The PDK used here is IHP SG13G2 with a modified .lib file: the timing, capacitance and power values were changed, while the .lef, .gds and wire RC files are unchanged. All results below are for the modified .lib, and differ from what the original PDK gives.

## config.mk

```make
export PLATFORM = ihp-sg13g2
export DESIGN_NAME = preg_free_list_ctrl
export DESIGN_NICKNAME = d
export VERILOG_FILES = /design/src/rtl/preg_free_list_ctrl.sv
export SDC_FILE = /design/constraint.sdc
export NUM_CORES = 1
export LEC_CHECK = 0
export ABC_AREA = 1
export BUFFER_PORTS_ARGS = -buffer_cell sg13g2_buf_1
export CAP_MARGIN = 20
export CELL_PAD_IN_SITES_DETAIL_PLACEMENT = 2
export CELL_PAD_IN_SITES_GLOBAL_PLACEMENT = 2
export CORE_ASPECT_RATIO = 0.75
export CORE_UTILIZATION = 40
export CTS_CLUSTER_DIAMETER = 60
export DETAILED_ROUTE_END_ITERATION = 12
export LIB_FILES = /design/modified/sg13g2_stdcell_typ_1p20V_25C.lib
export PLACE_DENSITY_LB_ADDON = 0.1
export SYNTH_ARGS = -nofsm -noshare
export SYNTH_HDL_FRONTEND = slang
export SYNTH_SLANG_ARGS = --single-unit
```

## constraint.sdc

```tcl
create_clock -name clk -period 1.45 [get_ports clk]
set_clock_uncertainty 0.05 [all_clocks]
set_input_delay 0.145 -clock clk [delete_from_list [all_inputs] [get_ports clk]]
set_output_delay 0.145 -clock clk [all_outputs]
set_load 0.02 [all_outputs]
```

## src/rtl/preg_free_list_ctrl.sv

```systemverilog
// Physical-register free list (circular FIFO) plus per-preg ready scoreboard for rename/issue.
// Latency: grant and readiness are combinational; the list and the ready bits update on the next edge.
// Backpressure: alloc_gnt drops while the list is empty; a free into a full list is dropped and flagged.
module preg_free_list_ctrl #(
    parameter int NUM_PREGS  = 64,
    parameter int NUM_AREGS  = 32,
    parameter int PREG_W     = $clog2(NUM_PREGS),
    parameter int FREE_DEPTH = NUM_PREGS - NUM_AREGS
) (
    input  logic              clk,
    input  logic              reset,
    input  logic              alloc_req,
    output logic              alloc_gnt,
    output logic [PREG_W-1:0] alloc_preg,
    input  logic              free_valid,
    input  logic [PREG_W-1:0] free_preg,
    input  logic              wb_valid,
    input  logic [PREG_W-1:0] wb_preg,
    input  logic [PREG_W-1:0] ps1,
    input  logic [PREG_W-1:0] ps2,
    output logic              ps1_ready,
    output logic              ps2_ready,
    output logic [PREG_W-1:0] free_count,
    output logic              overflow_err
);

    localparam int PTR_W = $clog2(FREE_DEPTH);
    localparam int CNT_W = $clog2(FREE_DEPTH + 1);
    localparam logic [CNT_W-1:0] FULL_CNT = CNT_W'(FREE_DEPTH);
    localparam logic [PTR_W-1:0] LAST_PTR = PTR_W'(FREE_DEPTH - 1);

    logic [PREG_W-1:0]    entries_q [FREE_DEPTH];
    logic [PREG_W-1:0]    entries_d [FREE_DEPTH];
    logic [PTR_W-1:0]     head_q, head_d;
    logic [PTR_W-1:0]     tail_q, tail_d;
    logic [CNT_W-1:0]     count_q, count_d;
    logic [NUM_PREGS-1:0] ready_q, ready_d;
    logic                 overflow_q, overflow_d;

    logic free_ok;
    logic push;

    function automatic logic [PTR_W-1:0] ptr_inc(input logic [PTR_W-1:0] p);
        return (p == LAST_PTR) ? '0 : p + 1'b1;
    endfunction

    assign alloc_gnt    = alloc_req && (count_q != '0);
    assign alloc_preg   = entries_q[head_q];
    assign free_count   = PREG_W'(count_q);
    assign overflow_err = overflow_q;

    // p0 is hardwired to x0; a same-cycle writeback is bypassed to the query.
    assign ps1_ready = (ps1 == '0) || ready_q[ps1] || (wb_valid && (wb_preg == ps1));
    assign ps2_ready = (ps2 == '0) || ready_q[ps2] || (wb_valid && (wb_preg == ps2));

    always_comb begin
        entries_d  = entries_q;
        head_d     = head_q;
        tail_d     = tail_q;
        count_d    = count_q;
        ready_d    = ready_q;
        overflow_d = overflow_q;

        free_ok = free_valid && (free_preg != '0);
        push    = free_ok && (count_q != FULL_CNT);

        if (free_ok && (count_q == FULL_CNT)) begin
            overflow_d = 1'b1;
        end

        if (push) begin
            entries_d[tail_q] = free_preg;
            tail_d            = ptr_inc(tail_q);
        end

        if (alloc_gnt) begin
            head_d = ptr_inc(head_q);
        end

        if (push && !alloc_gnt) begin
            count_d = count_q + 1'b1;
        end else if (alloc_gnt && !push) begin
            count_d = count_q - 1'b1;
        end

        // Allocation is applied after writeback so a fresh mapping always starts not-ready.
        if (wb_valid) begin
            ready_d[wb_preg] = 1'b1;
        end
        if (alloc_gnt) begin
            ready_d[alloc_preg] = 1'b0;
        end
    end

    always_ff @(posedge clk) begin
        if (reset) begin
            for (int i = 0; i < FREE_DEPTH; i++) begin
                entries_q[i] <= PREG_W'(NUM_AREGS + i);
            end
            head_q     <= '0;
            tail_q     <= '0;
            count_q    <= FULL_CNT;
            ready_q    <= '1;
            overflow_q <= 1'b0;
        end else begin
            entries_q  <= entries_d;
            head_q     <= head_d;
            tail_q     <= tail_d;
            count_q    <= count_d;
            ready_q    <= ready_d;
            overflow_q <= overflow_d;
        end
    end

endmodule

```

## ihp-sg13g2_excerpts/config.mk

```make
# From ihp-sg13g2/config.mk (excerpt)
# A value set with ?= is a default, which the design's own settings replace.
export DONT_USE_CELLS += \
sg13g2_lgcp_1 \
sg13g2_sighold \
sg13g2_slgcp_1 \
sg13g2_dfrbp_2
export CORE_MARGIN ?= 17.5
export PLACE_DENSITY ?= 0.65
export MIN_ROUTING_LAYER    ?= Metal2
export MAX_ROUTING_LAYER    ?= Metal5
```

## ihp-sg13g2_excerpts/tech.lef

```lef
# From ihp-sg13g2/lef/sg13g2_tech.lef (excerpt)
LAYER Metal2
  TYPE ROUTING ;
  DIRECTION VERTICAL ;
  PITCH 0.48 ;
  WIDTH 0.20 ;
END Metal2
LAYER Metal3
  TYPE ROUTING ;
  DIRECTION HORIZONTAL ;
  PITCH 0.42 ;
  WIDTH 0.20 ;
END Metal3
LAYER Metal4
  TYPE ROUTING ;
  DIRECTION VERTICAL ;
  PITCH 0.48 ;
  WIDTH 0.20 ;
END Metal4
LAYER Metal5
  TYPE ROUTING ;
  DIRECTION HORIZONTAL ;
  PITCH 0.42 ;
  WIDTH 0.20 ;
END Metal5
# From ihp-sg13g2/lef/sg13g2_stdcell.lef (excerpt)
SITE CoreSite
  CLASS CORE ;
  SIZE 0.48 BY 3.78 ;
END CoreSite
```

## ihp-sg13g2_excerpts/setRC.tcl

```tcl
# From ihp-sg13g2/setRC.tcl (excerpt)
# Resistance in kohm and capacitance in pF, per um of wire. Final timing uses extracted values instead.
set_layer_rc -layer Metal2 -resistance 2.53519E-03 -capacitance 1.69121E-04
set_layer_rc -layer Metal3 -resistance 1.54329E-03 -capacitance 1.82832E-04
set_layer_rc -layer Metal4 -resistance 6.31424E-04 -capacitance 1.66454E-04
set_layer_rc -layer Metal5 -resistance 6.84051E-04 -capacitance 8.57431E-05
set_wire_rc -signal -resistance 2.07259E-03 -capacitance 1.73072E-04
set_wire_rc -clock -resistance 2.48603E-03 -capacitance 1.44812E-04
```

## ihp-sg13g2_excerpts/modified/cells.lib

```liberty
/* modified .lib (not the original values) */
/* An excerpt, not the whole library; the values are the modified ones that the flow read. It holds,
   for a selection of cell families, the type with the most instances after synthesis (run 1). It
   also covers part of the worst setup path after synthesis (run 1). Some of that path's arcs have
   their delay table, with only the index points near the path's slews and loads. Further tables are
   examples, with their first few index points only. Other cells, attributes and tables are omitted.
   */
/* /design/modified/sg13g2_stdcell_typ_1p20V_25C.lib (modified) */
library (sg13g2_stdcell_typ_1p20V_25C) {
  delay_model : table_lookup;
  capacitive_load_unit (1,pf);
  leakage_power_unit : "1pW";
  time_unit : "1ns";
  voltage_unit : "1V";
  nom_voltage : 1.2;
  power_lut_template (POWER_7x7ds1) {
    variable_1 : input_transition_time;
    variable_2 : total_output_net_capacitance;
  }
  lu_table_template (TIMING_DELAY_7x7ds1) {
    variable_1 : input_net_transition;
    variable_2 : total_output_net_capacitance;
  }
  power_lut_template (passive_POWER_7x1ds1) {
    variable_1 : input_transition_time;
  }
  cell (sg13g2_a21oi_1) {
    area : 9.072;
    cell_leakage_power : 124.78;
    pin (Y) {
      direction : "output";
      function : "!((A1*A2)+B1)";
      max_capacitance : 0.3;
      timing () {
        related_pin : "A1";
        timing_sense : negative_unate;
        timing_type : combinational;
        cell_rise (TIMING_DELAY_7x7ds1) {
          index_1 ("0.0186, 0.0966, 0.174");
          index_2 ("0.001, 0.0234");
          values ( \
            "0.0403428, 0.153685", \
            "0.0624771, 0.181599", \
            "0.0745935, 0.205069" \
          );
        }
      }
      internal_power () {
        related_pin : "B1";
        rise_power (POWER_7x7ds1) {
          index_1 ("0.0186, 0.0966");
          index_2 ("0.001, 0.0234");
          values ( \
            "0.00149925, 0.00179838", \
            "0.00145951, 0.00163201" \
          );
        }
      }
    }
    pin (A1) {
      direction : "input";
      capacitance : 0.00319476;
    }
    pin (A2) {
      direction : "input";
      capacitance : 0.00323246;
    }
    pin (B1) {
      direction : "input";
      capacitance : 0.00305099;
    }
  }
  cell (sg13g2_and2_1) {
    area : 9.072;
    cell_leakage_power : 121.097;
    pin (X) {
      direction : "output";
      function : "(A*B)";
      max_capacitance : 0.3;
      timing () {
        related_pin : "A";
        timing_sense : positive_unate;
        timing_type : combinational;
        cell_rise (TIMING_DELAY_7x7ds1) {
          index_1 ("0.0186, 0.0966");
          index_2 ("0.001, 0.0234");
          values ( \
            "0.0742532, 0.151292", \
            "0.110306, 0.188434" \
          );
        }
      }
    }
    pin (A) {
      direction : "input";
      capacitance : 0.00216118;
    }
    pin (B) {
      direction : "input";
      capacitance : 0.0021557;
    }
  }
  cell (sg13g2_buf_1) {
    area : 7.2576;
    cell_leakage_power : 130.174;
    pin (X) {
      direction : "output";
      function : "A";
      max_capacitance : 0.3;
    }
    pin (A) {
      direction : "input";
      capacitance : 0.00215022;
    }
  }
  cell (sg13g2_buf_4) {
    area : 14.5152;
    pin (X) {
      direction : "output";
      function : "A";
      max_capacitance : 1.2;
      timing () {
        related_pin : "A";
        timing_sense : positive_unate;
        timing_type : combinational;
        cell_fall (TIMING_DELAY_7x7ds1) {
          index_1 ("0.0186, 0.0966");
          index_2 ("0.001, 0.0936");
          values ( \
            "0.051829, 0.105116", \
            "0.0828714, 0.136996" \
          );
        }
      }
    }
    pin (A) {
      direction : "input";
      capacitance : 0.00351704;
    }
  }
  cell (sg13g2_dfrbpq_1) {
    area : 48.9888;
    cell_leakage_power : 459.464;
    pin (Q) {
      direction : "output";
      function : "IQ";
      max_capacitance : 0.3;
      timing () {
        related_pin : "CLK";
        timing_sense : non_unate;
        timing_type : rising_edge;
        cell_rise (TIMING_DELAY_7x7ds1) {
          index_1 ("0.0186, 0.0966");
          index_2 ("0.001, 0.0234, 0.039");
          values ( \
            "0.164128, 0.232634, 0.278116", \
            "0.203577, 0.272687, 0.318291" \
          );
        }
      }
    }
    pin (CLK) {
      direction : "input";
      capacitance : 0.00252041;
      internal_power () {
        rise_power (passive_POWER_7x1ds1) {
          index_1 ("0.0186, 0.0966, 0.174");
          values ( \
            "0.00950025, 0.00916803, 0.00919073" \
          );
        }
      }
    }
    pin (D) {
      direction : "input";
      capacitance : 0.00129185;
    }
    pin (RESET_B) {
      direction : "input";
      capacitance : 0.00462886;
    }
    ff (IQ,IQN) {
      clear : "RESET_B'";
      clocked_on : "CLK";
      next_state : "D";
    }
  }
  cell (sg13g2_inv_1) {
    area : 5.4432;
    cell_leakage_power : 49.7725;
    pin (Y) {
      direction : "output";
      function : "!(A)";
      max_capacitance : 0.3;
      timing () {
        related_pin : "A";
        timing_sense : negative_unate;
        timing_type : combinational;
        cell_rise (TIMING_DELAY_7x7ds1) {
          index_1 ("0.0186, 0.0966, 0.174");
          index_2 ("0.001, 0.0234");
          values ( \
            "0.0187139, 0.0772562", \
            "0.0362484, 0.115915", \
            "0.045008, 0.146537" \
          );
        }
      }
    }
    pin (A) {
      direction : "input";
      capacitance : 0.00217926;
    }
  }
  cell (sg13g2_nand2_1) {
    area : 7.2576;
    cell_leakage_power : 52.8096;
    pin (Y) {
      direction : "output";
      function : "!(A*B)";
      max_capacitance : 0.3;
    }
    pin (A) {
      direction : "input";
      capacitance : 0.00303023;
    }
    pin (B) {
      direction : "input";
      capacitance : 0.00312703;
    }
  }
  cell (sg13g2_nand3_1) {
    area : 9.072;
    pin (Y) {
      direction : "output";
      function : "!(A*B*C)";
      max_capacitance : 0.3;
      timing () {
        related_pin : "A";
        timing_sense : negative_unate;
        timing_type : combinational;
        cell_rise (TIMING_DELAY_7x7ds1) {
          index_1 ("0.0186, 0.0966");
          index_2 ("0.001, 0.0234, 0.039");
          values ( \
            "0.0204949, 0.0715098, 0.106101", \
            "0.0394354, 0.105894, 0.141598" \
          );
        }
      }
      timing () {
        related_pin : "C";
        timing_sense : negative_unate;
        timing_type : combinational;
        cell_fall (TIMING_DELAY_7x7ds1) {
          index_1 ("0.0186, 0.0966");
          index_2 ("0.001, 0.0234, 0.039");
          values ( \
            "0.0457209, 0.15401, 0.228354", \
            "0.0663143, 0.17901, 0.253753" \
          );
        }
      }
    }
    pin (A) {
      direction : "input";
      capacitance : 0.00302376;
    }
    pin (B) {
      direction : "input";
      capacitance : 0.00315996;
    }
    pin (C) {
      direction : "input";
      capacitance : 0.00312813;
    }
  }
  cell (sg13g2_nor2_1) {
    area : 7.2576;
    cell_leakage_power : 67.9973;
    pin (Y) {
      direction : "output";
      function : "!(A+B)";
      max_capacitance : 0.3;
      timing () {
        related_pin : "B";
        timing_sense : negative_unate;
        timing_type : combinational;
        cell_rise (TIMING_DELAY_7x7ds1) {
          index_1 ("0.0186, 0.0966, 0.174");
          index_2 ("0.001, 0.0234, 0.039");
          values ( \
            "0.0287094, 0.135986, 0.208961", \
            "0.0472378, 0.164582, 0.237639", \
            "0.0572461, 0.191524, 0.265622" \
          );
        }
      }
    }
    pin (A) {
      direction : "input";
      capacitance : 0.00273661;
    }
    pin (B) {
      direction : "input";
      capacitance : 0.00262715;
    }
  }
  cell (sg13g2_o21ai_1) {
    area : 9.072;
    cell_leakage_power : 89.9144;
    pin (Y) {
      direction : "output";
      function : "!((A1+A2)*B1)";
      max_capacitance : 0.3;
      timing () {
        related_pin : "A1";
        timing_sense : negative_unate;
        timing_type : combinational;
        cell_rise (TIMING_DELAY_7x7ds1) {
          index_1 ("0.0186, 0.0966");
          index_2 ("0.001, 0.0234");
          values ( \
            "0.0655047, 0.219154", \
            "0.0934413, 0.250911" \
          );
        }
      }
      internal_power () {
        related_pin : "B1";
        rise_power (POWER_7x7ds1) {
          index_1 ("0.0186, 0.0966");
          index_2 ("0.001, 0.0234, 0.039");
          values ( \
            "0.00108747, 0.00141724, 0.00141235", \
            "0.000988987, 0.00126568, 0.00129071" \
          );
        }
      }
    }
    pin (A1) {
      direction : "input";
      capacitance : 0.00276467;
    }
    pin (A2) {
      direction : "input";
      capacitance : 0.00273929;
    }
    pin (B1) {
      direction : "input";
      capacitance : 0.0026319;
    }
  }
  cell (sg13g2_or2_1) {
    area : 9.072;
    cell_leakage_power : 72.3838;
    pin (X) {
      direction : "output";
      function : "(A+B)";
      max_capacitance : 0.3;
      timing () {
        related_pin : "A";
        timing_sense : positive_unate;
        timing_type : combinational;
        cell_fall (TIMING_DELAY_7x7ds1) {
          index_1 ("0.0186, 0.0966");
          index_2 ("0.001, 0.0234, 0.039");
          values ( \
            "0.0602734, 0.102294, 0.125713", \
            "0.0793572, 0.121913, 0.145352" \
          );
        }
      }
    }
    pin (A) {
      direction : "input";
      capacitance : 0.00244406;
    }
    pin (B) {
      direction : "input";
      capacitance : 0.00227415;
    }
  }
  cell (sg13g2_tiehi) {
    area : 7.2576;
    cell_leakage_power : 55.7435;
    pin (L_HI) {
      direction : "output";
      function : "1";
    }
  }
  cell (sg13g2_xor2_1) {
    area : 14.5152;
    cell_leakage_power : 158.943;
    pin (X) {
      direction : "output";
      function : "(A^B)";
      max_capacitance : 0.3;
      timing () {
        related_pin : "A";
        timing_sense : non_unate;
        timing_type : combinational;
        cell_rise (TIMING_DELAY_7x7ds1) {
          index_1 ("0.0186, 0.0966");
          index_2 ("0.001, 0.0234");
          values ( \
            "0.0645988, 0.209734", \
            "0.0960736, 0.246144" \
          );
        }
      }
    }
    pin (A) {
      direction : "input";
      capacitance : 0.00574527;
    }
    pin (B) {
      direction : "input";
      capacitance : 0.00513561;
    }
  }
}
```

# results with the modified .lib
After elaboration in Yosys (flattened, before gate mapping)
Index checks and enable logic that the tools add are counted.
{"block": "word_totals", "ramBits": 0, "rom_bits": 0, "memories": 0, "wordCells": 103, "regBits": 273, "output_inout_bits": 16, "input_bits": 29, "latch_bits": 0}
{"block": "op_classes", "n_mul": 0, "mux": 20, "eq_ne": 6, "n_bitwise": 5, "shift": 0, "addsub": 4, "reduce_logical": 22, "n_div": 0, "n_lt_le_gt_ge": 9}
{"cell": "$bwmux 192", "n": 1}
{"cell": "$mux 64", "n": 2}
{"cell": "$and 64x64->64", "n": 1}
{"cell": "$not 64->64", "n": 1}
{"cell": "$or 64x64->64", "n": 1}
{"cell": "$bmux 6 s5", "n": 1}
{"cell": "$demux 6 s5", "n": 1}
{"cell": "$mux 6", "n": 5}
{"cell": "$lt 6x7->1 const B", "n": 4}
{"cell": "$bmux 1 s6", "n": 2}
{"cell": "$demux 1 s6", "n": 2}
{"cell": "$eq 6x6->1", "n": 2}
{"cell": "$ge 6x1->1 const B", "n": 2}
{"cell": "$ge 6x6->1 const B", "n": 2}
{"cell": "$logic_not 6->1", "n": 2}
{"cell": "$not 5->6", "n": 2}
{"cell": "$reduce_bool 6->1", "n": 2}
{"cell": "$logic_and 1x1->1", "n": 11}
{"cell": "$add 5x1->5 const B", "n": 2}
{"cell": "$eq 5x5->1 const B", "n": 2}
{"cell": "$mux 5", "n": 2}
{"cell": "$add 6x1->6 const B", "n": 1}
{"cell": "$eq 6x6->1 const B", "n": 1}
{"cell": "$lt 6x1->1 const B", "n": 1}
{"cell": "other kinds (6)", "n": 13}

Logic depth before layout (Yosys ltp)
Gate-level depths: netlist (run 1).
{"block": "logic_depth", "ltp_word": 11, "depth_mapped": 19, "depth_no_buf": 15}

Worst setup path after synthesis (run 1)
OpenSTA, ideal clock, no wires.
{"block": "synth_timing", "path_kind": "register -> register", "from": "reg head_q[0]", "to": "reg ready_q[11]", "setup_ns": 0.126, "path_slack_ns": 0.161, "arrival_time_ns": 1.113, "period_less_slack_ns": 1.289, "required_ns": 1.274, "stages_incl_launch_ff": 19, "n_path_buf": 7, "cell_sequence": "dfrbpq_1 > buf_8 > nor2_2 > buf_8 > buf_16 > buf_16 > nand2_1 > nand3_1 > nand3_1 > nand3_1 > nor2b_1 > buf_4 > or2_1 > buf_2 > nor2_1 > buf_4 > nand2_1 > nand2_1 > nand2_1"}
{"block": "synth_between", "elab_chain_cells": 11, "elab_cells_between_ends": 12, "cone_classes": "order compare (2); mux (6); bitwise (3); reduce/logical (1)"}
{"item": "from (decl)", "line": "34", "text": "logic [PTR_W-1:0] head_q, head_d;"}
{"item": "from (signal assigned)", "line": "100", "text": "head_q <= '0;"}
{"item": "from (signal assigned)", "line": "107", "text": "head_q <= head_d;"}
{"item": "$not 5->6 (not written as such) (*)", "line": "48", "text": "assign alloc_preg = entries_q[head_q];"}
{"item": "$bmux 6 s5 (*)", "line": "48"}
{"item": "$mux 6 (not written as such) (*) (2 in a row)", "line": "48"}
{"item": "named net alloc_preg[4]", "line": "14", "text": "output logic [PREG_W-1:0] alloc_preg,"}
{"item": "$lt 6x7->1 (not written as such) / $ge 6x1->1 (equally long branches)", "line": "91", "text": "ready_d[alloc_preg] = 1'b0;"}
{"item": "$logic_and 1x1->1 (not written as such)", "line": "91"}
{"item": "$mux 1 (not written as such)", "line": "91"}
{"item": "$demux 1 s6 (*)", "line": "91"}
{"item": "$not 64->64 (no line) (*)"}
{"item": "$and 64x64->64 (no line) (*)"}
{"item": "$mux 64 (*)", "line": "90", "text": "if (alloc_gnt) begin"}
{"item": "to (signal assigned)", "line": "110", "text": "ready_q <= ready_d;"}
{"item": "to (decl)", "line": "37", "text": "logic [NUM_PREGS-1:0] ready_q, ready_d;"}
Mark *: on every way through the listed nets, which the timed path passes. The rest lies on a longest branch. The select of a mux whose other input is x is not followed.
A chain may end at the register's enable or synchronous reset.

Worst setup path after layout (run 1)
{"block": "layout_timing", "from": "reg head_q[1]", "to": "reg ready_q[35]"}
{"block": "layout_between", "elab_chain_cells": 11, "elab_cells_between_ends": 12, "cone_classes": "order compare (2); mux (6); bitwise (3); reduce/logical (1)"}
{"item": "$not 5->6 (not written as such) (*)", "line": "48"}
{"item": "$bmux 6 s5 (*)", "line": "48"}
{"item": "$mux 6 (not written as such) (*) (2 in a row)", "line": "48"}
{"item": "$lt 6x7->1 (not written as such) / $ge 6x1->1 (equally long branches)", "line": "91"}
{"item": "$logic_and 1x1->1 (not written as such)", "line": "91"}
{"item": "$mux 1 (not written as such)", "line": "91"}
{"item": "$demux 1 s6 (*)", "line": "91"}
{"item": "$not 64->64 (no line) (*)"}
{"item": "$and 64x64->64 (no line) (*)"}
{"item": "$mux 64 (*)", "line": "90"}
Every way passes the cells marked *; elsewhere a longest branch is shown, timed or not. The select of a mux whose other input is x is not followed.

The excerpt's cells in the synthesized netlist (run 1)
{"cell_type": "nand2_1", "n": 346, "total_area_um2": 2511.1}
{"cell_type": "o21ai_1", "n": 337, "total_area_um2": 3057.3}
{"cell_type": "a21oi_1", "n": 321, "total_area_um2": 2912.1}
{"cell_type": "dfrbpq_1", "n": 273, "total_area_um2": 13373.9}
{"cell_type": "inv_1", "n": 247, "total_area_um2": 1344.5}
{"cell_type": "nand3_1", "n": 139, "total_area_um2": 1261.0}
{"cell_type": "buf_1", "n": 97, "total_area_um2": 704.0}
{"cell_type": "nor2_1", "n": 78, "total_area_um2": 566.1}
{"cell_type": "buf_4", "n": 18, "total_area_um2": 261.3}
{"cell_type": "xor2_1", "n": 4, "total_area_um2": 58.1}
{"cell_type": "and2_1", "n": 4, "total_area_um2": 36.3}
{"cell_type": "or2_1", "n": 2, "total_area_um2": 18.1}
{"cell_type": "tiehi", "n": 1, "total_area_um2": 7.3}
{"cell_type": "other types (24)", "n": 229, "total_area_um2": 3002.1}
{"cell_type": "all cells", "n": 2096, "total_area_um2": 29113.1}

Cell delays on the worst setup path before layout (run 1)
OpenSTA, ideal clock, no wires.
{"block": "synth_launch", "path_kind": "register -> register", "launch_clock_arrival_ns": 0.0000}
{"cell_type": "dfrbpq_1", "arc": "CLK -> Q", "edges": "rise -> rise", "input_transition_ns": 0.0000, "load_pF": 0.0083, "cell_delay_ns": 0.1769}
{"cell_type": "buf_8", "arc": "A -> X", "edges": "rise -> rise", "input_transition_ns": 0.0473, "load_pF": 0.0482, "cell_delay_ns": 0.0734}
{"cell_type": "nor2_2", "arc": "A -> Y", "edges": "rise -> fall", "input_transition_ns": 0.0318, "load_pF": 0.0080, "cell_delay_ns": 0.0302}
{"cell_type": "buf_8", "arc": "A -> X", "edges": "fall -> fall", "input_transition_ns": 0.0210, "load_pF": 0.0398, "cell_delay_ns": 0.0646}
{"cell_type": "buf_16", "arc": "A -> X", "edges": "fall -> fall", "input_transition_ns": 0.0253, "load_pF": 0.0577, "cell_delay_ns": 0.0634}
{"cell_type": "buf_16", "arc": "A -> X", "edges": "fall -> fall", "input_transition_ns": 0.0223, "load_pF": 0.0342, "cell_delay_ns": 0.0588}
{"cell_type": "nand2_1", "arc": "A -> Y", "edges": "fall -> rise", "input_transition_ns": 0.0187, "load_pF": 0.0033, "cell_delay_ns": 0.0234}
{"cell_type": "nand3_1", "arc": "C -> Y", "edges": "rise -> fall", "input_transition_ns": 0.0227, "load_pF": 0.0030, "cell_delay_ns": 0.0564}
{"cell_type": "nand3_1", "arc": "A -> Y", "edges": "fall -> rise", "input_transition_ns": 0.0436, "load_pF": 0.0033, "cell_delay_ns": 0.0322}
{"cell_type": "nand3_1", "arc": "B -> Y", "edges": "rise -> fall", "input_transition_ns": 0.0364, "load_pF": 0.0020, "cell_delay_ns": 0.0524}
{"cell_type": "nor2b_1", "arc": "B_N -> Y", "edges": "fall -> fall", "input_transition_ns": 0.0357, "load_pF": 0.0034, "cell_delay_ns": 0.0583}
{"cell_type": "buf_4", "arc": "A -> X", "edges": "fall -> fall", "input_transition_ns": 0.0205, "load_pF": 0.0336, "cell_delay_ns": 0.0714}
{"cell_type": "or2_1", "arc": "A -> X", "edges": "fall -> fall", "input_transition_ns": 0.0333, "load_pF": 0.0024, "cell_delay_ns": 0.0666}
{"cell_type": "buf_2", "arc": "A -> X", "edges": "fall -> fall", "input_transition_ns": 0.0173, "load_pF": 0.0123, "cell_delay_ns": 0.0628}
{"cell_type": "nor2_1", "arc": "B -> Y", "edges": "fall -> rise", "input_transition_ns": 0.0266, "load_pF": 0.0037, "cell_delay_ns": 0.0435}
{"cell_type": "buf_4", "arc": "A -> X", "edges": "rise -> rise", "input_transition_ns": 0.0408, "load_pF": 0.0260, "cell_delay_ns": 0.0857}
{"cell_type": "nand2_1", "arc": "B -> Y", "edges": "rise -> fall", "input_transition_ns": 0.0362, "load_pF": 0.0030, "cell_delay_ns": 0.0393}
{"cell_type": "nand2_1", "arc": "A -> Y", "edges": "fall -> rise", "input_transition_ns": 0.0369, "load_pF": 0.0031, "cell_delay_ns": 0.0272}
{"cell_type": "nand2_1", "arc": "A -> Y", "edges": "rise -> fall", "input_transition_ns": 0.0243, "load_pF": 0.0013, "cell_delay_ns": 0.0265}
{"block": "synth_capture", "arrival_time_ns": 1.1129, "required_ns": 1.2742, "path_slack_ns": 0.1613}

# results with the modified .lib
==> impl_metrics.toml, run 1 <==
[drt]
drc = 0
ant_nets = 0
drt_iter0_drc = 952
dr.pass1.iters = 4
wirelength_mm = 98.6
wl_per_cell_um = 35.8
via_per_inst = 6.03
vias = 16600

[logic_synthesis]
syn_avg_cell_area_um2 = 13.9
synth_cells = 2096
ys_seq_area_share_pct = 45.9
ys_warn_count = 1
ys.flop_type = "dfrbpq_1"
synth_area_um2 = 29100
synth.distinct_cells = 37
synth-seq-cells = 273

[power]
total_power_mw = 23.1
combPwrFrac_pct = 21.7
p_per_area_nw_per_um2 = 607
peakVddDrop_mv = 30.9
p_switching_mw = 5.86
internal-power_mw = 17.2
clock_power_share_pct = 40.8
p_sw_share_pct = 25.4
power_leakage_nw = 2230
seqPwrFrac_pct = 37.5

[timing]
worst_slew_pin_slew_ns = 0.403
fin_crit_ns = 1.74
drv_fanout = 0
hold_viol = 0
timing.slew.headroom_pct = 83.9
setup_ws_ns = -0.288
setup_viol = 71
maxSlewViolCount = 0
post-route-period-util_pct = 120
fmax_ghz = 0.575
grt_setup_unrepaired = "true"

[status]
status = "complete, but fails checks"
violations = "negative setup slack"

[setup_path]
crit_arrival_ns = 1.79
critical_path_buf_inv_count = 7
cpLargestDelayFamily = "simple AND/OR/NAND/NOR gates"
crit_path_max_fanout = 6
cpPeakStageDelay_ns = 0.24
cp.depth = 18
crit_required_ns = 1.50
r2r_slack_ns = -0.29
cpMostUsedCell = "nand2_2"
crit_type = "reg -> reg"
r2r_cells = 18
crit_slowest_cell = "dfrbpq_2"
cp-start-kind = "register"
critPathCaptureType = "register"
path_cells = "buf_8 > nand2_2 > inv_8 > buf_16 > buf_16 > a22oi_1 > nand3_1 > nand3_1 > nand3_1 > o21ai_1 > buf_8 > buf_8 > nand2_2 > nor3_2 > buf_8 > nand2_2 > nand2_2 > nand2_2"

[cts]
cts_tree = "done"
ctsHoldBuffers = 0
clk_path_buf_depth = 3
insertion_delay_ns = 0.22
clk_pin_slew_worst_paths_ns = 0.02
cts_root_buf = "buf_16"
cts_buffers = 50
clock-sinks = 273
cts_max_level = 3

[finish]
fin_util_pct = 53.0
diodes = 0
mostFrequentLayoutCells = "337 x o21ai_1, 311 x a21oi_1, 302 x buf_1, 273 x tiehi, 271 x dfrbpq_1"
layout.nets = 2757
final_common_cell = "o21ai_1"
layout-drive-gt1-share_pct = 18.4
syn2layout_area_growth_pct = 30.5

[floorplan]
die_width_um = 347
die_area_um2 = 93100
die_y_um = 269
row_count = 61
coreArea_um2 = 71700
ios = 45
nWellTaps = 0
start_util_pct = 40.6

[grt]
antenna_found_initial = 0
grt_max_degree = 9
grt_pass1_vias = 17700
track_usage_pct = 13.2
grt_pass1_wl_mm = 142
overflow = 0

[run]
cap_violations = 0

[place]
hpwl_mm = 70.1
place_congestion = 0.500
port_buffers = 44

[min_path]
whs_path_depth = 4
hold_class = "in -> reg"
worst min-delay path: cells and delay by family:
| family | cells | cell delay [ns] |
|---|---|---|
| buffers and inverters | 2 | 0.13 |
| AO/OA/AOI/OAI | 2 | 0.09 |
logic make-up after synthesis:
logic type,count (synthesis),share of synthesized area (%)
buffers and inverters,456,13.1
and+or+nand+nor,664,18.5
xor gates and xnor gates,7,0.349
other,1,0.0249
AOI/OAI and AO/OA,695,22.0
DFF,273,45.9
timing repair:
action / 4_1_cts / 5_1_grt
setup buffers: 44 / 26
gates resized for setup: 185 / 86
setup endpoints to repair: 80 / 164
pin swaps: 63 / 50
hold endpoints to repair: 0 / 0
layout make-up:
type	instances	area [um^2]
multi-input cells	1366	12500
fillers	4638	33700
repair buffers	508	5740
flip-flops and latches	273	13400
inverters	256	1490
clock inverters	10	83.5
tie cells	273	1980
clock buffers	69	2780
worst paths after layout:
check                               endpoint                       start
setup / recovery      ready_q[35]$_SDFF_PP1_      head_q[1]$_SDFFE_PP0P_
hold / removal    entries_q[47]$_SDFFE_PP1P_                       reset
setup reg to reg      ready_q[35]$_SDFF_PP1_      head_q[1]$_SDFFE_PP0P_
hold reg to reg   entries_q[16]$_SDFFE_PP1P_  entries_q[16]$_SDFFE_PP1P_
metal layers:
| layer | wire length [um] | global-route usage (%) | part of all wire, % |
|---|---|---|---|
| Metal4 | 2440 | 0.123 | 2.5 |
| Metal2 | 49300 | 30.5 | 50 |
| Metal3 | 46700 | 22.9 | 47 |
| Metal5 | 157 | 0.0401 | 0.16 |
power by group through the flow:
stage          Clock (mW)  Sequential [mW]  Combinational, mW
2_1_floorplan           0             8.70               2.28
3_3_place_gp            0             8.68               3.60
3_5_place_dp            0             8.70               3.76
4_1_cts              9.37             8.65               4.50
5_1_grt              9.74             8.67               5.35
6_report             9.42             8.66               5.00
synth_stat cells, types with 4 or more instances:
| library cell | count | area [um^2] |
|---|---|---|
| nand3b_1 | 4 | 50.8 |
| nor3_1 | 19 | 172 |
| buf_16 | 7 | 318 |
| nor2_1 | 78 | 566 |
| a221oi_1 | 5 | 72.6 |
| a22oi_1 | 20 | 217 |
| buf_1 | 97 | 704 |
| nor3_2 | 5 | 81.6 |
| and2_1 | 4 | 36.3 |
| buf_2 | 52 | 472 |
| a21oi_1 | 321 | 2910 |
| nand2_2 | 16 | 174 |
| nand2b_1 | 12 | 109 |
| o21ai_1 | 337 | 3060 |
| inv_1 | 247 | 1340 |
| inv_4 | 7 | 76.2 |
| nand3_1 | 139 | 1260 |
| nand4_1 | 8 | 87.1 |
| nor2b_1 | 9 | 81.6 |
| buf_4 | 18 | 261 |
| a21o_1 | 9 | 114 |
| nor2_2 | 16 | 174 |
| buf_8 | 26 | 613 |
| xor2_1 | 4 | 58.1 |
| dfrbpq_1 | 273 | 13400 |
| nand2_1 | 346 | 2510 |
state kept, by name, indices dropped and copies added, names as in the netlist:
signal        count
overflow_err      1
entries_q       192
tail_q            5
free_count        6
ready_q          64
head_q            5
metrics by stage:
step / setup TNS (ns) / instances / hold WS [ns] / instance area (um^2) / worst slack (ns)
2_1_floorplan: 0 / 2368 / 0.225 / 31100 / 0.161
3_3_place_gp: -13.15 / 2617 / 0.230 / 33200 / -0.182
3_5_place_dp: -27.16 / 2618 / 0.240 / 33200 / -0.346
4_1_cts: -10.49 / 2740 / 0.0997 / 37500 / -0.188
5_1_grt: -23.24 / 2755 / 0.119 / 38000 / -0.394
6_report: -16.58 / 2755 / 0.131 / 38000 / -0.288
Power figures use the tool's default switching activity.
==> run 2, diff against run 1 <==
RECOVER_POWER = 25   (was unset)
# results with the modified .lib
==> run 2 against run 1 <==
  * The run still ends with negative setup slack unresolved
  * Core utilization is 0.21 points lower
  * Critical path depth unchanged
  * First-iteration DRC count is the same
  * Critical endpoint is now ready_q[59]$_SDFF_PP1_
  * Highest routed layer unchanged
==> impl_metrics.toml, run 2 (synthesis results as in run 1) <==
[power]
power_leakage_nw = 2240
combPwrFrac_pct = 21.5
seqPwrFrac_pct = 37.6
peakVddDrop_mv = 31.2
internal-power_mw = 17.2
clock_power_share_pct = 40.9
p_sw_share_pct = 25.4
p_switching_mw = 5.84
p_per_area_nw_per_um2 = 608

[drt]
wirelength_mm = 98.6
drc = 0
wl_metal3_mm = 46.6
vias = 16600
metal2_length_mm = 49.2
drt_iter0_drc = 952
dr.pass1.iters = 4
wl_per_cell_um = 35.8
ant_nets = 0
via_per_inst = 6.04
wl_metal4_mm = 2.54

[place]
place_congestion = 0.500
placed_area_um2 = 33200
port_buffers = 44
dpl.cell_count = 2618
hpwl_mm = 70.1
pre_cts_slack_ns = -0.346

[finish]
layout.nets = 2757
syn2layout_area_growth_pct = 30.0
layout.cells.non_filler = 2755
stdcell_area_um2 = 37800
final_common_cell = "o21ai_1"
fin_util_pct = 52.8
mostFrequentLayoutCells = "337 x o21ai_1, 313 x buf_1, 311 x a21oi_1, 273 x tiehi, 271 x dfrbpq_1"
diodes = 0
largest_register_ff_count = 192
top_register = "entries_q"
layout-drive-gt1-share_pct = 17.5

[timing]
hold_viol = 0
timing.slew.headroom_pct = 83.4
grt_setup_unrepaired = "true"
maxSlewViolCount = 0
fin_hold_ws_ns = 0.133
drv_fanout = 0
setup_ws_ns = -0.296
worst_slew_pin_slew_ns = 0.416
post-route-period-util_pct = 120
fmax_ghz = 0.573
setup_viol = 91
fin_crit_ns = 1.75

[grt]
antenna_found_initial = 0
grt_pass1_vias = 17700
track_usage_pct = 13.2
overflow = 0
grt_max_degree = 9
grt_pass1_wl_mm = 142

[setup_path]
cp-endpoint = "ready_q[59]$_SDFF_PP1_"
r2r_cells = 18
rr_endpoint = "ready_q[59]$_SDFF_PP1_"
cp-start-kind = "register"
r2r_slack_ns = -0.30
timing.rr.start = "head_q[0]$_SDFFE_PP0P_"
crit_path_max_fanout = 6
crit_arrival_ns = 1.79
startpoint = "head_q[0]$_SDFFE_PP0P_"
crit_type = "reg -> reg"
critPathCaptureType = "register"
crit_required_ns = 1.50

[floorplan]
die_y_um = 269
die_area_um2 = 93100
start_util_pct = 40.6
ios = 45
row_count = 61
nWellTaps = 0
coreArea_um2 = 71700
die_width_um = 347

[status]
violations = "negative setup slack"
status = "complete, but fails checks"

[cts]
cts_buffers = 50
ctsHoldBuffers = 0
clock-sinks = 273
cts_max_level = 3
clk_path_buf_depth = 3
insertion_delay_ns = 0.23
cts_tree = "done"
cts_root_buf = "buf_16"
clk_pin_slew_worst_paths_ns = 0.02

[run]
cap_violations = 0

[min_path]
hold_class = "in -> reg"
-- run 2: changes by cell type in the layout (fill, tap and decap cells not counted), moves of 3 or more --
cell	previous run	this run
buf_4	54	47
nand2_1	217	220
buf_8	74	71
buf_1	302	313
nor2_1	58	67
nand2_2	145	142
nor2_2	36	27
-- run 2: power groups by stage --
stage          registers (mW)  logic (mW)  clock network, mW
5_1_grt                  8.67        5.29               9.74
4_1_cts                  8.65        4.50               9.37
6_report                 8.66        4.94               9.42
3_3_place_gp             8.68        3.60                  0
3_5_place_dp             8.70        3.76                  0
2_1_floorplan            8.70        2.28                  0
-- run 2: worst min path at each step --
stage	from	to	slack (ns)	cells after the start
4_1_cts	reset	entries_q[47]$_SDFFE_PP1P_	0.1	4
5_1_grt	reset	entries_q[47]$_SDFFE_PP1P_	0.12	4
3_3_place_gp	overflow_err$_SDFFE_PP0P_	overflow_err$_SDFFE_PP0P_	0.23	2
3_5_place_dp	entries_q[167]$_SDFFE_PP1P_	entries_q[167]$_SDFFE_PP1P_	0.24	2
2_1_floorplan	tail_q[2]$_SDFFE_PP0P_	tail_q[2]$_SDFFE_PP0P_	0.23	2
6_report	reset	entries_q[47]$_SDFFE_PP1P_	0.13	4
-- run 2: layer usage --
layer	part of all wire (%)	GRT usage (%)	vias up
Metal5	0.23	0.0401	-
Metal3	47	22.9	382
Metal4	2.6	0.123	19
Metal1	-	-	8107
Metal2	50	30.5	8121
-- run 2: timing repair --
item                                    in CTS  in global routing
pin swaps                                   63                 50
cloned                                       0                  0
resized for setup                          185                 86
endpoints found under the setup margin      80                164
setup buffers                               44                 26
-- run 2: final cells by class --
class                           instances  area (um^2)
Fill cell                            4650        33900
Sequential cell                       273        13400
Multi-Input combinational cell       1366        12500
Timing Repair Buffer                  508         5640
Clock buffer                           69         2780
Tie cell                              273         1980
Inverter                              256         1480
Clock inverter                         10         83.5
-- run 2: worst max-delay path, cell delays in order, from the launching register on --
cell,delay (ns)
dfrbpq_2,0.23
buf_2,0.08
nor2_2,0.03
buf_8,0.07
buf_2,0.08
buf_8,0.06
a22oi_1,0.09
nand3_1,0.09
nand2_1,0.05
nand2_2,0.05
o21ai_1,0.17
buf_8,0.11
buf_8,0.06
nand2_2,0.08
nor3_2,0.12
buf_8,0.11
nand2_2,0.04
nand2_2,0.03
nand2_2,0.03
-- run 2: stage by stage --
stage	TNS (ns)	total power, mW
finish	-17.34	23.0
global route	-36.29	23.7
CTS	-10.49	22.5
detailed placement	-27.16	12.5
global placement	-13.15	12.3
floorplan	0	11.0
==> run 3, diff against run 2 <==
CORE_UTILIZATION = 41   (was 40)
# results with the modified .lib
==> run 3 against run 2 <==
  * Flip-flop and latch count unchanged
  * Sequential power about the same
  * Sequential share of layout area about the same
  * Critical path depth up 1
  * Combinational power about the same
  * Setup slack worse by 0.14 ns
  * Fmax down 7.3%
  * Final cell count down 0.65%
  * Count of clock-buffer cells in the layout down 13
  * Design area about the same
  * The flow still finishes with violations (negative setup slack)
  * Critical endpoint is now ready_q[31]$_SDFF_PP1_
  * Die area down 2.2%
  * Clock power down 11%
==> impl_metrics.toml, run 3 (synthesis results as in run 1) <==
[drt]
drc = 0
drt_iter0_drc = 1174
metal2_length_mm = 52.2
wirelength_mm = 104
via_per_inst = 6.28
dr.pass1.iters = 4
wl_metal4_mm = 4.43
wl_metal3_mm = 46.9
wl_per_cell_um = 37.9
ant_nets = 0
vias = 17200

[status]
violations = "negative setup slack"
status = "complete, but fails checks"

[cts]
clk_pin_slew_worst_paths_ns = 0.02
insertion_delay_ns = 0.22
clock-sinks = 273
clk_path_buf_depth = 3
cts_root_buf = "buf_16"
cts_max_level = 3
cts_tree = "done"
cts_buffers = 48
ctsHoldBuffers = 0

[floorplan]
die_area_um2 = 91100
nWellTaps = 0
ios = 45
die_width_um = 343
die_y_um = 266
start_util_pct = 41.8
row_count = 60
coreArea_um2 = 69700

[timing]
setup_ws_ns = -0.435
timing.slew.headroom_pct = 84.7
maxSlewViolCount = 0
fin_hold_ws_ns = 0.176
worst_slew_pin_slew_ns = 0.383
grt_setup_unrepaired = "true"
fin_crit_ns = 1.88
fmax_ghz = 0.531
setup_viol = 214
post-route-period-util_pct = 130
hold_viol = 0
drv_fanout = 0

[place]
place_congestion = 0.484
hpwl_mm = 69.0
pre_cts_slack_ns = -0.305
port_buffers = 44

[power]
p_per_area_nw_per_um2 = 582
peakVddDrop_mv = 35.9
seqPwrFrac_pct = 39.3
p_sw_share_pct = 26.0
internal-power_mw = 16.3
clock_power_share_pct = 38.1
p_switching_mw = 5.71
combPwrFrac_pct = 22.6
power_leakage_nw = 2120

[finish]
layout.nets = 2752
mostFrequentLayoutCells = "337 x o21ai_1, 307 x a21oi_1, 294 x buf_1, 273 x tiehi, 270 x dfrbpq_1"
largest_register_ff_count = 192
fin_util_pct = 54.3
top_register = "entries_q"
layout-drive-gt1-share_pct = 18.8
syn2layout_area_growth_pct = 29.9
final_common_cell = "o21ai_1"
diodes = 0

[setup_path]
crit_path_max_fanout = 7
crit_required_ns = 1.47
cp-start-kind = "register"
crit_arrival_ns = 1.91
critPathCaptureType = "register"
crit_type = "reg -> reg"
r2r_cells = 19

[grt]
overflow = 0
antenna_found_initial = 0
grt_pass1_vias = 17500
grt_max_degree = 9
track_usage_pct = 13.1
grt_pass1_wl_mm = 137

[min_path]
whs_path_depth = 5
hold_class = "in -> reg"

[run]
cap_violations = 0
[run 3: changes by cell type in the layout (fill, tap and decap cells not counted), sizes merged]
cell and delta:
buf -16, inv -2
[run 3: power by group through the flow]
stage          combinational [mW]  clock, mW  sequential (mW)
2_1_floorplan                2.28          0             8.70
3_3_place_gp                 3.54          0             8.68
3_5_place_dp                 3.70          0             8.69
4_1_cts                      4.10       8.30             8.64
5_1_grt                      5.31       8.69             8.67
6_report                     4.96       8.39             8.65
[run 3: area by class of cell]
| type | count | area (um^2) |
|---|---|---|
| Inverter | 256 | 1520 |
| Clock inverter | 8 | 65.3 |
| Sequential cell | 273 | 13400 |
| Tie cell | 273 | 1980 |
| Multi-Input combinational cell | 1366 | 12600 |
| Timing Repair Buffer | 505 | 5880 |
| Fill cell | 4436 | 31900 |
| Clock buffer | 56 | 2390 |
[run 3: stage by stage]
stage                     power, mW  setup TNS [ns]  instance area (um^2)  cells
after global placement         12.2          -25.12                 33100   2601
after global routing           22.7          -51.63                 37800   2737
after detailed placement       12.4          -35.24                 33100   2601
after CTS                      21.0          -15.16                 36200   2701
final                          22.0          -31.23                 37800   2737
after floorplan                11.0               0                 31100   2368
[run 3: worst max-delay path, stage by stage, from the launching register on]
cell and delay (ns):
dfrbpq_2 0.21, buf_8 0.08, buf_16 0.06, nor2_2 0.09
buf_2 0.10, buf_8 0.08, buf_16 0.06, nand2_2 0.03
nand3_1 0.05, nand3_1 0.20, nand2_1 0.09, nor2_1 0.04
a21o_2 0.15, buf_8 0.08, buf_1 0.06, nor3_2 0.08
buf_8 0.10, nand2_2 0.04, nand2_2 0.03, nand2_1 0.07
[run 3: per-layer routing]
layer	share of wire, %	GRT usage (%)	up-vias
Metal4	4.3	0.118	13
Metal3	45	23.1	600
Metal5	0.12	0	-
Metal2	50	29.9	8494
Metal1	-	-	8072
[run 3: final timing paths]
kind | startpoint | slack [ns] | endpoint
min | free_valid | 0.18 | overflow_err$_SDFFE_PP0P_
max reg2reg | head_q[0]$_SDFFE_PP0P_ | -0.43 | ready_q[31]$_SDFF_PP1_
min reg2reg | overflow_err$_SDFFE_PP0P_ | 0.24 | overflow_err$_SDFFE_PP0P_
max | head_q[0]$_SDFFE_PP0P_ | -0.43 | ready_q[31]$_SDFF_PP1_
[run 3: timing repair]
action	CTS	global route
setup buffers	37	46
hold endpoints to repair	0	0
endpoints found under the setup margin	95	185
pin swaps	35	75
gates resized for setup	72	240
